## src/rtl/uart_reg_responder.sv

```systemverilog
// -----------------------------------------------------------------------------
// uart_reg_responder
//
// Host-side command responder for a byte-oriented serial link. Received bytes
// are parsed into register read/write request frames:
//
//   request : A5, CMD, ADDR, [DATA], CSUM
//             CMD 01 = write (carries DATA, CSUM = CMD^ADDR^DATA)
//             CMD 02 = read  (no DATA,      CSUM = CMD^ADDR)
//             any other CMD is parsed with the read length
//   response: 5A, CODE, PAYLOAD, CODE^PAYLOAD
//             CODE 00 ok, E1 bad checksum, E2 unknown CMD, E3 ADDR >= NREG
//             (priority E1 > E2 > E3, PAYLOAD 00 on any error)
//
// The link is half duplex: bytes arriving while a request is being executed
// or answered are dropped. A stalled request frame is abandoned after TIMEOUT
// idle clocks between bytes.
//
// Parameters:
//   NREG     number of 8-bit registers (1..256), addresses 0..NREG-1
//   TIMEOUT  idle clocks allowed between bytes of one request frame (>= 1)
//
// Ports:
//   clk       sole clock
//   rst       asynchronous, active-high reset
//   rx_vld    single-cycle strobe, rx_data holds a received byte
//   rx_data   received byte
//   txrdy     transmitter idle; drops the cycle after it takes a byte
//   tx_vld    registered single-cycle byte-send strobe
//   tx_data   registered byte to send, stable until the next strobe
//   reg_q     register bank, register i on bits [8i+7:8i]
//   wr_stb    one-cycle pulse for each committed register write
//   busy      high from request complete until the last response byte is sent
// -----------------------------------------------------------------------------
module uart_reg_responder #(
  parameter int NREG    = 8,
  parameter int TIMEOUT = 50000
) (
  input  logic              clk,
  input  logic              rst,
  input  logic              rx_vld,
  input  logic [7:0]        rx_data,
  input  logic              txrdy,
  output logic              tx_vld,
  output logic [7:0]        tx_data,
  output logic [8*NREG-1:0] reg_q,
  output logic              wr_stb,
  output logic              busy
);

  // Width of the inter-byte timeout counter; it saturates at TIMEOUT.
  localparam int TW = (TIMEOUT < 1) ? 1 : $clog2(TIMEOUT + 1);
  localparam logic [TW-1:0] TMO_MAX = TW'(TIMEOUT);

  localparam logic [7:0] REQ_SYNC  = 8'hA5;
  localparam logic [7:0] RSP_SYNC  = 8'h5A;
  localparam logic [7:0] CMD_WR    = 8'h01;
  localparam logic [7:0] CMD_RD    = 8'h02;
  localparam logic [7:0] CODE_OK   = 8'h00;
  localparam logic [7:0] CODE_CSUM = 8'hE1;
  localparam logic [7:0] CODE_CMD  = 8'hE2;
  localparam logic [7:0] CODE_ADDR = 8'hE3;

  typedef enum logic [2:0] {
    S_IDLE,
    S_CMD,
    S_ADDR,
    S_DATA,
    S_CSUM,
    S_EXEC,
    S_SEND,
    S_GAP
  } state_t;

  // ---------------------------------------------------------------------------
  // State
  // ---------------------------------------------------------------------------
  state_t          r_state;
  logic [7:0]      r_cmd;
  logic [7:0]      r_addr;
  logic [7:0]      r_data;
  logic [7:0]      r_code;
  logic [7:0]      r_payload;
  logic [TW-1:0]   r_tmo;
  logic [2:0]      r_idx;
  logic [7:0]      r_regs [NREG];
  logic            r_tx_vld;
  logic [7:0]      r_tx_data;
  logic            r_wr_stb;
  logic            r_busy;

  // ---------------------------------------------------------------------------
  // Combinational helpers
  // ---------------------------------------------------------------------------
  logic            w_in_frame;
  logic            w_tmo_hit;
  logic            w_addr_ok;
  logic [7:0]      w_exp_csum;
  logic [7:0]      w_rd_val;
  logic [7:0]      w_code;
  logic [7:0]      w_payload;
  logic [7:0]      w_tx_byte;

  assign w_in_frame = (r_state == S_CMD)  || (r_state == S_ADDR) ||
                      (r_state == S_DATA) || (r_state == S_CSUM);
  assign w_tmo_hit  = (r_tmo == TMO_MAX);
  assign w_addr_ok  = (int'(r_addr) < NREG);

  // Read mux over the bank. An out-of-range address simply selects nothing;
  // the E3 path never uses the value.
  always_comb begin
    // NOTE: every variable written here gets a default first, so no path
    // leaves it unassigned and no latch is inferred.
    w_rd_val = 8'h00;
    for (int i = 0; i < NREG; i++) begin
      if (r_addr == i[7:0]) w_rd_val = r_regs[i];
    end
  end

  // Request evaluation. It runs while the CSUM byte is on rx_data so that
  // CODE/PAYLOAD and the write strobe are already registered during EXEC;
  // nothing can change the bank between that byte and EXEC.
  always_comb begin
    w_exp_csum = r_cmd ^ r_addr ^ ((r_cmd == CMD_WR) ? r_data : 8'h00);
    w_code     = CODE_OK;
    w_payload  = 8'h00;
    if (rx_data != w_exp_csum) begin
      w_code = CODE_CSUM;
    end else if ((r_cmd != CMD_WR) && (r_cmd != CMD_RD)) begin
      w_code = CODE_CMD;
    end else if (!w_addr_ok) begin
      w_code = CODE_ADDR;
    end else if (r_cmd == CMD_WR) begin
      w_payload = r_data;
    end else begin
      w_payload = w_rd_val;
    end
  end

  // Response byte selected by the byte index.
  always_comb begin
    case (r_idx[1:0])
      2'd0:    w_tx_byte = RSP_SYNC;
      2'd1:    w_tx_byte = r_code;
      2'd2:    w_tx_byte = r_payload;
      default: w_tx_byte = r_code ^ r_payload;
    endcase
  end

  // ---------------------------------------------------------------------------
  // Parser / executor / sender FSM with registered outputs
  // ---------------------------------------------------------------------------
  always_ff @(posedge clk or posedge rst) begin
    if (rst) begin
      r_state   <= S_IDLE;
      r_cmd     <= 8'h00;
      r_addr    <= 8'h00;
      r_data    <= 8'h00;
      r_code    <= 8'h00;
      r_payload <= 8'h00;
      r_tmo     <= '0;
      r_idx     <= 3'd0;
      r_tx_vld  <= 1'b0;
      r_tx_data <= 8'h00;
      r_wr_stb  <= 1'b0;
      r_busy    <= 1'b0;
      // NOTE: the bank is a set of flops with a defined reset value, not a
      // RAM, so it is cleared here along with the rest of the state.
      for (int i = 0; i < NREG; i++) begin
        r_regs[i] <= 8'h00;
      end
    end else begin
      // NOTE: sequential state uses non-blocking assignments only, so every
      // read in this block sees the value from before the clock edge.
      r_tx_vld <= 1'b0;
      r_wr_stb <= 1'b0;

      if (w_in_frame && w_tmo_hit) begin
        // Timeout wins over a byte arriving in the same cycle.
        r_state <= S_IDLE;
        r_tmo   <= '0;
      end else begin
        if (w_in_frame) begin
          r_tmo <= rx_vld ? '0 : r_tmo + TW'(1);
        end

        case (r_state)
          S_IDLE: begin
            r_tmo <= '0;
            if (rx_vld && (rx_data == REQ_SYNC)) r_state <= S_CMD;
          end

          S_CMD: begin
            if (rx_vld) begin
              r_cmd   <= rx_data;
              r_state <= S_ADDR;
            end
          end

          S_ADDR: begin
            if (rx_vld) begin
              r_addr  <= rx_data;
              r_state <= (r_cmd == CMD_WR) ? S_DATA : S_CSUM;
            end
          end

          S_DATA: begin
            if (rx_vld) begin
              r_data  <= rx_data;
              r_state <= S_CSUM;
            end
          end

          S_CSUM: begin
            if (rx_vld) begin
              r_code    <= w_code;
              r_payload <= w_payload;
              r_wr_stb  <= (w_code == CODE_OK) && (r_cmd == CMD_WR);
              r_busy    <= 1'b1;
              r_state   <= S_EXEC;
            end
          end

          S_EXEC: begin
            // wr_stb is high in this cycle; the bank updates at its end.
            if (r_wr_stb) begin
              for (int i = 0; i < NREG; i++) begin
                if (r_addr == i[7:0]) r_regs[i] <= r_data;
              end
            end
            r_idx   <= 3'd0;
            r_state <= S_SEND;
          end

          S_SEND: begin
            if (txrdy) begin
              r_tx_vld  <= 1'b1;
              r_tx_data <= w_tx_byte;
              r_idx     <= r_idx + 3'd1;
              r_state   <= S_GAP;
            end
          end

          S_GAP: begin
            // One dead cycle covers the transmitter's late drop of txrdy.
            if (r_idx == 3'd4) begin
              r_busy  <= 1'b0;
              r_state <= S_IDLE;
            end else begin
              r_state <= S_SEND;
            end
          end

          default: r_state <= S_IDLE;
        endcase
      end
    end
  end

  // ---------------------------------------------------------------------------
  // Outputs
  // ---------------------------------------------------------------------------
  assign tx_vld  = r_tx_vld;
  assign tx_data = r_tx_data;
  assign wr_stb  = r_wr_stb;
  assign busy    = r_busy;

  for (genvar g = 0; g < NREG; g++) begin : g_reg_q
    assign reg_q[8*g +: 8] = r_regs[g];
  end

endmodule

```

## config.mk

```make
export PLATFORM = asap7
export DESIGN_NAME = uart_reg_responder
export DESIGN_NICKNAME = d
export VERILOG_FILES = /design/src/rtl/uart_reg_responder.sv
export SDC_FILE = /design/constraint.sdc
export NUM_CORES = 1
export LEC_CHECK = 0
export BUFFER_PORTS_ARGS = -buffer_cell BUFx2_ASAP7_75t_R
export CORE_ASPECT_RATIO = 0.7
export CORE_MARGIN = 1
export CORE_UTILIZATION = 23
export CORNER = TC
export CTS_CLUSTER_DIAMETER = 8
export DETAILED_ROUTE_END_ITERATION = 8
export HOLD_SLACK_MARGIN = 10.0
export PLACE_DENSITY = 0.49
export SLEW_MARGIN = 20
export SYNTH_ARGS = -nofsm -noshare
export SYNTH_HDL_FRONTEND = slang
export SYNTH_SLANG_ARGS = --single-unit
```

## constraint.sdc

```tcl
# times in ps, capacitances in fF
create_clock -name clk -period 470 [get_ports clk]
set_clock_uncertainty 15 [all_clocks]
set_input_delay 23.5 -clock clk [delete_from_list [all_inputs] [get_ports clk]]
set_output_delay 23.5 -clock clk [all_outputs]
set_load 5 [all_outputs]
```

==> results of run 1 <==
area by class of cell:
cell class | count | area, sq um | share of cell area (%)
Multi-Input combinational cell | 496 | 53.2 | 39.0
Sequential cell | 132 | 50.0 | 36.7
Timing Repair Buffer | 141 | 10.6 | 7.79
Clock buffer | 23 | 6.18 | 4.53
Tie cell | 132 | 5.77 | 4.23
Tap cell | 171 | 4.99 | 3.66
Inverter | 106 | 4.68 | 3.43
Clock inverter | 9 | 0.846 | 0.620
how the worst max path moves through the flow:
stage,startpoint,slack (ps),to,cells after the start
after floorplan,rst,76,busy,1
after global placement,r_cmd[4],53,wr_stb,6
after detailed placement,r_cmd[6],52,wr_stb,6
after CTS,r_cmd[6],50,wr_stb,6
after global routing,r_state[2],33,r_addr[1],6
final,r_state[2],49,r_data[2],6
power groups by stage:
stage          Clock (mW)  Sequential [mW]  Combinational, mW
4_1_cts             0.456            0.404              0.580
5_1_grt             0.466            0.410              0.608
2_1_floorplan           0            0.379              0.508
3_5_place_dp            0            0.409              0.564
6_report            0.449            0.404              0.579
3_3_place_gp            0            0.409              0.563
synthesized netlist by cell type, types with 3 or more instances:
cell type,n,area (sq um)
OAI21x1,12,1.40
AO222x2,7,1.22
AOI22x1,9,1.31
BUFx3,11,0.962
OA21x2,89,9.08
AND3x1,15,1.31
OR3x1,25,2.19
AOI21x1,26,3.03
BUFx6f,4,0.583
AND2x2,31,2.71
AND3x2,4,0.408
NAND2x1,103,9.01
AO31x2,8,1.87
OA211x2,12,1.40
AO22x1,3,0.394
OR2x2,10,0.875
XNOR2x1,5,0.875
XNOR2x2,14,2.25
AO21x1,31,2.71
XOR2x2,9,1.44
NOR2x1,28,2.45
OA31x2,3,0.656
AND4x1,7,0.714
OR4x1,12,1.22
INVx1,106,4.64
AND2x4,6,0.875
DFFASRHQNx1,132,50.0
BUFx2,34,2.48
OR5x1,7,0.816
registers in the layout (all words and copies together) (netlist names), 8 cells and up:
signal,count
tx_data,8
r_data,8
r_tmo,16
reg_q,64
r_addr,8
r_cmd,8
r_payload,8
metal layers:
metal	vias up	global-route usage (%)	wire, um
M7	-	0	0
M6	0	0	0
M5	0	1.29	72
M4	74	2.07	220
M3	391	10.1	1190
M2	4683	15.6	1290
M1	2956	-	-
placed cells by master, fill, tap and decap left out, types with 3 or more instances in the layout:
cell and count:
BUFx3 13, INVx4 4, NOR2x1 28, BUFx16f 16, XNOR2x2 14, XNOR2x1 5
OAI21x1 12, AOI21x1 26, OA211x2 12, AO22x1 3, OR3x1 25, TIEHIx1 132
OA21x2 89, INVx1 105, AND3x1 15, AO21x1 31, OA31x2 3, AND2x4 6
INVx5 5, AO31x2 8, AOI22x1 9, DFFASRHQNx1 132, XOR2x2 9, AND3x2 4
AND2x2 31, BUFx8 4, AO222x2 7, OR2x2 10, OR4x1 12, OR5x1 7
NAND2x1 103, AND4x1 7, BUFx2 128
metrics by stage:
step                      worst slack, ps  instance area, sq um  hold WS [ps]  power, mW  cells
after global routing                 33.4                   136          13.0       1.48   1210
after detailed placement             52.0                   126          42.9      0.973   1138
after global placement               53.0                   126          42.2      0.972   1138
after floorplan                      75.7                   118          19.2      0.887    916
final                                49.1                   136          14.5       1.43   1210
after CTS                            49.8                   136          11.3       1.44   1210
worst reg2reg max path, delay by kind of cell, from the launching register on:
| family | cells | stage delay [ps] |
|---|---|---|
| flip-flops | 1 | 104 |
| AO/OA/AOI/OAI | 1 | 25 |
| AND/OR/NAND/NOR | 3 | 184 |
| buffers and inverters | 1 | 18 |
| XOR/XNOR | 1 | 54 |
cells by family (layout without fill, tap and decap cells):
| kind of cell | Yosys count | count (layout) | synth area share, % |
|---|---|---|---|
| AOI/OAI and AO/OA | 211 | 211 | 22.1 |
| xor gates and xnor gates | 28 | 28 | 4.07 |
| adders and majority gates | 1 | 1 | 0.117 |
| buffers and inverters | 156 | 279 | 7.83 |
| DFF | 132 | 132 | 44.6 |
| other | 1 | 132 | 0.0390 |
| and+or+nand+nor | 256 | 256 | 21.2 |
==> flow_summary.ini, run 1 <==
[run_status]
outcome = complete, no violations

[setup_path]
path_buf_inv = 1
r2r_setup_slack_ps = 49
timing.rr.end = r_data[2]
reg2reg_from = r_state[2]
critPathTopFamily = simple AND/OR/NAND/NOR gates
end_kind = register
start_kind = register
crit_fanout = 16
worstSetupPathType = reg2reg
path_cells = XNOR2x2 -> AND4x2 -> OR5x1 -> NAND2x1 -> OA21x2 -> BUFx2
rr_worst_depth = 6
slowest_stage = OR5x1
arrival_ps = 464
critPathRequiredTime_ps = 513
slowest_delay_ps = 107

[placement]
port_buffers = 86
dp_hpwl_um = 2030
globalplace.congestion = 0.558

[drt]
wire_per_inst_um = 2.30
drc = 0
wl_um = 2780
drtIter0Drc = 179
dr.pass1.iters = 3
ant_nets = 0
vias = 8104
vias_per_cell = 6.70

[job]
cap_violations = 0

[clock_tree]
path_clk_slew_ps = 13
root_buffer = BUFx8
clkLatencyLatePin_ps = 80
post_cts_resized = 0
numCtsBuffers = 17
cts_tree = built
cts_sinks = 132
cts_hold_buf = 40
clk_path_buf_depth = 2
cts_htree_levels = 4
cts_setup_buffers = 0

[pwr]
p_leak_nw = 106
ir_drop_mv = 4.40
clkPwrFrac_pct = 31.4
p_switching_mw = 0.557
swShare_pct = 38.9
power_density_mw_per_mm2 = 10500
pwr-share-seq_pct = 28.2
intPower_mw = 0.875
p_comb_share_pct = 40.4

[yosys]
async_flop_share_pct = 100
syn_area_per_cell_sq_um = 0.143
netlist_instances = 785
netlist_area_sq_um = 112
yosysWarnings = 1
yosysSeqAreaShare_pct = 44.6
synthDistinctLibCells = 43
synth.ff_latch_count = 132
ys.flop_type = DFFASRHQNx1

[sta]
hold_viol_final = 0
final_max_slew_viol_count = 0
tns_ps = 0
timing.fmax_mhz = 2380
finalSetupViolations = 0
fin_crit_ps = 421
rsz0062_at_grt = no
slew_headroom_pct = 50.8
tightest_slew_ps = 158
timing.final.crit_share_pct = 89.6

[finish]
area_delta_synth_final_pct = 21.6
drive_gt1_share_pct = 36.1
final_nets = 1038
final_util_pct = 28.2
n_antenna_cell = 0
fillCellCount = 2248

[floorplanning]
floorplan.initialDensity_pct = 23.2
die-area_sq_um = 581
fp.dieH_um = 20.5
num_rows = 68
die_w_um = 28.4
core_sq_um = 484
num_io_pins = 87

[hold_path]
holdPathStages = 6
worstHoldStart = txrdy
holdPathEnd = r_idx[2]
hp-class = in2reg

[global_routing]
grt_pass1_vias = 7175
grt_use_total_pct = 5.90
grt_pass1_wl_um = 4190
grt_max_degree = 53
overflow = 0
Note: power is estimated with default switching activity, not from simulation.
==> inputs of run 2 (changes only) <==
--- a/config.mk
+++ b/config.mk
@@ -15,3 +15,3 @@
 export HOLD_SLACK_MARGIN = 10.0
-export PLACE_DENSITY = 0.49
+export PLACE_DENSITY = 0.5
 export SLEW_MARGIN = 20
==> constraint.sdc (replaced) <==
# times in ps, capacitances in fF
create_clock -name clk -period 383 [get_ports clk]
set_clock_uncertainty 15 [all_clocks]
set_input_delay 19.15 -clock clk [delete_from_list [all_inputs] [get_ports clk]]
set_output_delay 19.15 -clock clk [all_outputs]
set_load 10 [all_outputs]
==> run 2 against run 1 <==
Against the previous run: sequential share of layout area fell by 0.90 points; global-route usage is essentially flat; highest routed layer unchanged; non-clock buffer count rose by 26; design area up 2.5%.
==> flow_summary.ini, run 2 (synthesis results as in run 1) <==
[floorplanning]
fp.dieH_um = 20.5
num_io_pins = 87
floorplan.initialDensity_pct = 23.2
num_rows = 68
die-area_sq_um = 581
core_sq_um = 484
die_w_um = 28.4

[drt]
dr.pass1.iters = 4
drtIter0Drc = 188
drc = 0
wl_um = 2810
vias_per_cell = 6.58
vias = 8139
ant_nets = 0
wire_per_inst_um = 2.27

[placement]
placedCellCount = 1160
globalplace.congestion = 0.558
dp_hpwl_um = 2040
port_buffers = 86

[sta]
tns_ps = 0
holdWs_ps = 12.3
tightest_slew_ps = 108
finalSetupViolations = 0
hold_viol_final = 0
timing.fmax_mhz = 2680
slew_headroom_pct = 66.2
fin_crit_ps = 373
final_max_slew_viol_count = 0
rsz0062_at_grt = no
timing.final.crit_share_pct = 97.4

[setup_path]
worstSetupPathType = reg2reg
critPathTopFamily = simple AND/OR/NAND/NOR gates
path_buf_inv = 1
end_kind = register
start_kind = register
reg2reg_from = r_cmd[6]
critPathRequiredTime_ps = 425
slowest_stage = DFFASRHQNx1
arrival_ps = 415
critPathLaunch = r_cmd[6]
crit_fanout = 9
slowest_delay_ps = 73
path_cells = AND4x1 -> AND5x1 -> XNOR2x2 -> OR5x1 -> NOR3x1 -> BUFx4f -> AO31x2

[clock_tree]
numCtsBuffers = 17
cts_sinks = 132
clk_path_buf_depth = 2
root_buffer = BUFx8
cts_tree = built
path_clk_slew_ps = 12
cts_htree_levels = 4
clkLatencyLatePin_ps = 81

[global_routing]
grt_max_degree = 132
grt_pass1_vias = 7077
grt_use_total_pct = 5.91
overflow = 0
grt_pass1_wl_um = 4160

[finish]
drive_gt1_share_pct = 37.7
layout.cells.non_filler = 1236
area_delta_synth_final_pct = 24.7
largest_reg_flops = 64
final_nets = 1064
fillCellCount = 2234
n_antenna_cell = 0
mostFrequentLayoutCells = DFFASRHQNx1, TIEHIx1, BUFx2, INVx1, NAND2x1

[hold_path]
worstHoldStart = rx_data[2]
hp-class = in2reg

[pwr]
ir_drop_mv = 4.97
p_leak_nw = 112
power_density_mw_per_mm2 = 13100

[job]
cap_violations = 0

[run_status]
outcome = complete, no violations
==> run 2: final cells by class <==
class                   instances  area [sq um]  share of cell area, %
multi-input cells             496          53.2                   38.1
flip-flops and latches        132          50.0                   35.8
repair buffers                167          13.8                   9.89
clock buffers                  23          6.44                   4.61
tie cells                     132          5.77                   4.13
well taps                     171          4.99                   3.57
inverters                     106          4.68                   3.35
clock inverters                 9         0.787                  0.563
==> run 2: tightest hold or removal path: cells and delay by family <==
kind,cells,cell delay (ps)
AOI/OAI and AO/OA,1,23
buffers and inverters,4,77
==> run 2: power breakdown <==
| group | total (mW) | leakage [nW] | switching (mW) | internal (mW) |
|---|---|---|---|---|
| combinational | 0.778 | 80.5 | 0.422 | 0.357 |
| clock | 0.569 | 11.0 | 0.205 | 0.364 |
| sequential | 0.481 | 20.6 | 0.0896 | 0.391 |
| total | 1.83 | 112 | 0.716 | 1.11 |
==> run 2: per-layer routing <==
metal	vias to the layer above	share of wire [%]	track usage [%]	routed length, um
M2	4666	48	15.9	1360
M4	74	6.5	2.07	183
M3	391	42	9.90	1190
M5	0	2.6	1.27	74
M7	-	0	0	0
M1	3008	-	-	-
M6	0	0	0	0
==> run 2: stage by stage <==
| stage | worst slack (ps) | utilization [%] | area (sq um) | power (mW) |
|---|---|---|---|---|
| 2_1_floorplan | 23.8 | - | 118 | 1.11 |
| 3_3_place_gp | 13.5 | 26.6 | 128 | 1.24 |
| 3_5_place_dp | 11.9 | 26.6 | 128 | 1.25 |
| 4_1_cts | 5.97 | 28.6 | 138 | 1.83 |
| 5_1_grt | 1.76 | 28.9 | 140 | 1.89 |
| 6_report | 10.1 | 28.9 | 140 | 1.83 |
==> run 2: worst paths after layout <==
path,slack (ps),depth (start not counted),endpoint
worst max-delay path,10,7,r_payload[3]
worst min-delay path,12,5,r_data[2]
worst max register to register,10,7,r_payload[3]
worst min register to register,42,1,tx_data[6]
max in group asynchronous,219,9,reg_q[49]
min in group asynchronous,26,8,r_addr[7]
==> run 2: what timing repair did <==
item                                    CTS  global route
hold buffers                             38             0
endpoints found under the setup margin    0             8
setup buffers                             0             4
resized for setup                         0             1
hold endpoints to repair                165             0
==> inputs of run 3 (changes only) <==
- REMOVE_ABC_BUFFERS: default -> 1
==> run 3 against run 2 <==
Against the previous run: die area unchanged; maximum frequency grew 1.1%; clock power is 1% lower; power up 0.73%; sequential power is 1% lower; global-route usage is 0.091 points higher; wire length increased by 0.82%; non-clock buffer count up 16; first-iteration DRC count down 40%; critical path depth is 1 higher; register-to-register slack gained 4 ps; via count up 0.93%; critical endpoint unchanged; largest cell class unchanged.
==> flow_summary.ini, run 3 (synthesis results as in run 1) <==
[floorplanning]
fp.dieH_um = 20.5
num_io_pins = 87
core_sq_um = 484
die-area_sq_um = 581
floorplan.initialDensity_pct = 23.2
die_w_um = 28.4
num_rows = 68

[finish]
seq_area_sq_um = 50.0
multi_input_area_sq_um = 53.2
n_antenna_cell = 0
final_nets = 1080
fillCellCount = 2250
drive_gt1_share_pct = 38.6
area_delta_synth_final_pct = 25.3
largest_reg_flops = 64
mostFrequentLayoutCells = DFFASRHQNx1, TIEHIx1, BUFx2, INVx1, NAND2x1

[job]
cap_violations = 0

[placement]
dp_hpwl_um = 2100
port_buffers = 86
globalplace.congestion = 0.551

[clock_tree]
cts_sinks = 132
path_clk_slew_ps = 13
root_buffer = BUFx8
clkLatencyLatePin_ps = 82
numCtsBuffers = 17
cts_htree_levels = 4
cts_tree = built
clk_path_buf_depth = 2

[sta]
tightest_slew_ps = 154
timing.fmax_mhz = 2710
holdWs_ps = 14.5
timing.final.crit_share_pct = 96.3
rsz0062_at_grt = no
finalSetupViolations = 0
slew_headroom_pct = 51.8
fin_crit_ps = 369
hold_viol_final = 0
tns_ps = 0
final_max_slew_viol_count = 0

[drt]
vias = 8215
wl_um = 2830
drc = 0
ant_nets = 0
wire_per_inst_um = 2.26
dr.pass1.iters = 3
drtIter0Drc = 112
vias_per_cell = 6.56

[global_routing]
grt_max_degree = 58
grt_pass1_wl_um = 4240
grt_pass1_vias = 7403
overflow = 0
grt_use_total_pct = 6.00

[setup_path]
arrival_ps = 412
end_kind = register
critPathRequiredTime_ps = 426
worstSetupPathType = reg2reg
start_kind = register
crit_fanout = 9

[pwr]
power_density_mw_per_mm2 = 13100
ir_drop_mv = 5.42
p_leak_nw = 113

[hold_path]
hp-class = in2reg

[run_status]
outcome = complete, no violations
-- run 3: cell types whose count changed in the layout (fill, tap and decap cells not counted), sizes merged --
cell  change
BUF      +16
-- run 3: what timing repair did --
item,4_1_cts,5_1_grt
setup endpoints to repair,0,10
setup buffers,0,4
endpoints found under the hold margin,94,0
hold buffers,46,0
-- run 3: per-layer routing --
metal	share of wire [%]	GRT usage, %	routed length (um)
M2	47	15.9	1330
M3	43	10.3	1220
M4	7.4	2.00	209
M5	2.5	1.40	71
M6	0	0	0
M7	0	0	0
-- run 3: final cells by class --
cell class	count	area share, %
clock buffer	23	4.54
clock inverter	9	0.561
inverter	106	3.33
multi-input combinational	496	37.9
sequential	132	35.6
tap	171	3.55
tie	132	4.11
timing repair buffer	183	10.4
-- run 3: report_power, final --
group / switching [mW] / internal, mW
logic: 0.435 / 0.369
clock network: 0.202 / 0.360
registers: 0.0848 / 0.391
total: 0.721 / 1.12
-- run 3: final timing paths --
path | from | to | slack (ps) | depth (start not counted)
min in group asynchronous | rst | tx_data[5] | 21 | 7
max in group asynchronous | rst | reg_q[19] | 270 | 7
worst min register to register | tx_data[2] | tx_data[2] | 42 | 1
worst min-delay path | rx_data[3] | r_data[3] | 14 | 5
worst max-delay path | r_cmd[3] | r_payload[3] | 14 | 8
worst max register to register | r_cmd[3] | r_payload[3] | 14 | 8
-- run 3: per-stage QoR --
stage	power [mW]	setup WS [ps]	utilization (%)	area (sq um)	std cells
floorplan	1.08	-91.5	-	114	866
global placement	1.26	20.4	26.7	129	1170
detailed placement	1.26	16.4	26.7	129	1170
CTS	1.85	5.11	28.9	140	1248
global route	1.91	3.49	29.0	140	1252
finish	1.84	14.0	29.0	140	1252
-- run 3: worst max-delay path: stages (launching register included) --
cell,delay [ps]
DFFASRHQNx1,72
NAND2x1,15
OR5x1,70
BUFx3,36
OR3x1,30
AO21x1,29
AOI211x1,17
BUFx3,32
AO31x2,26
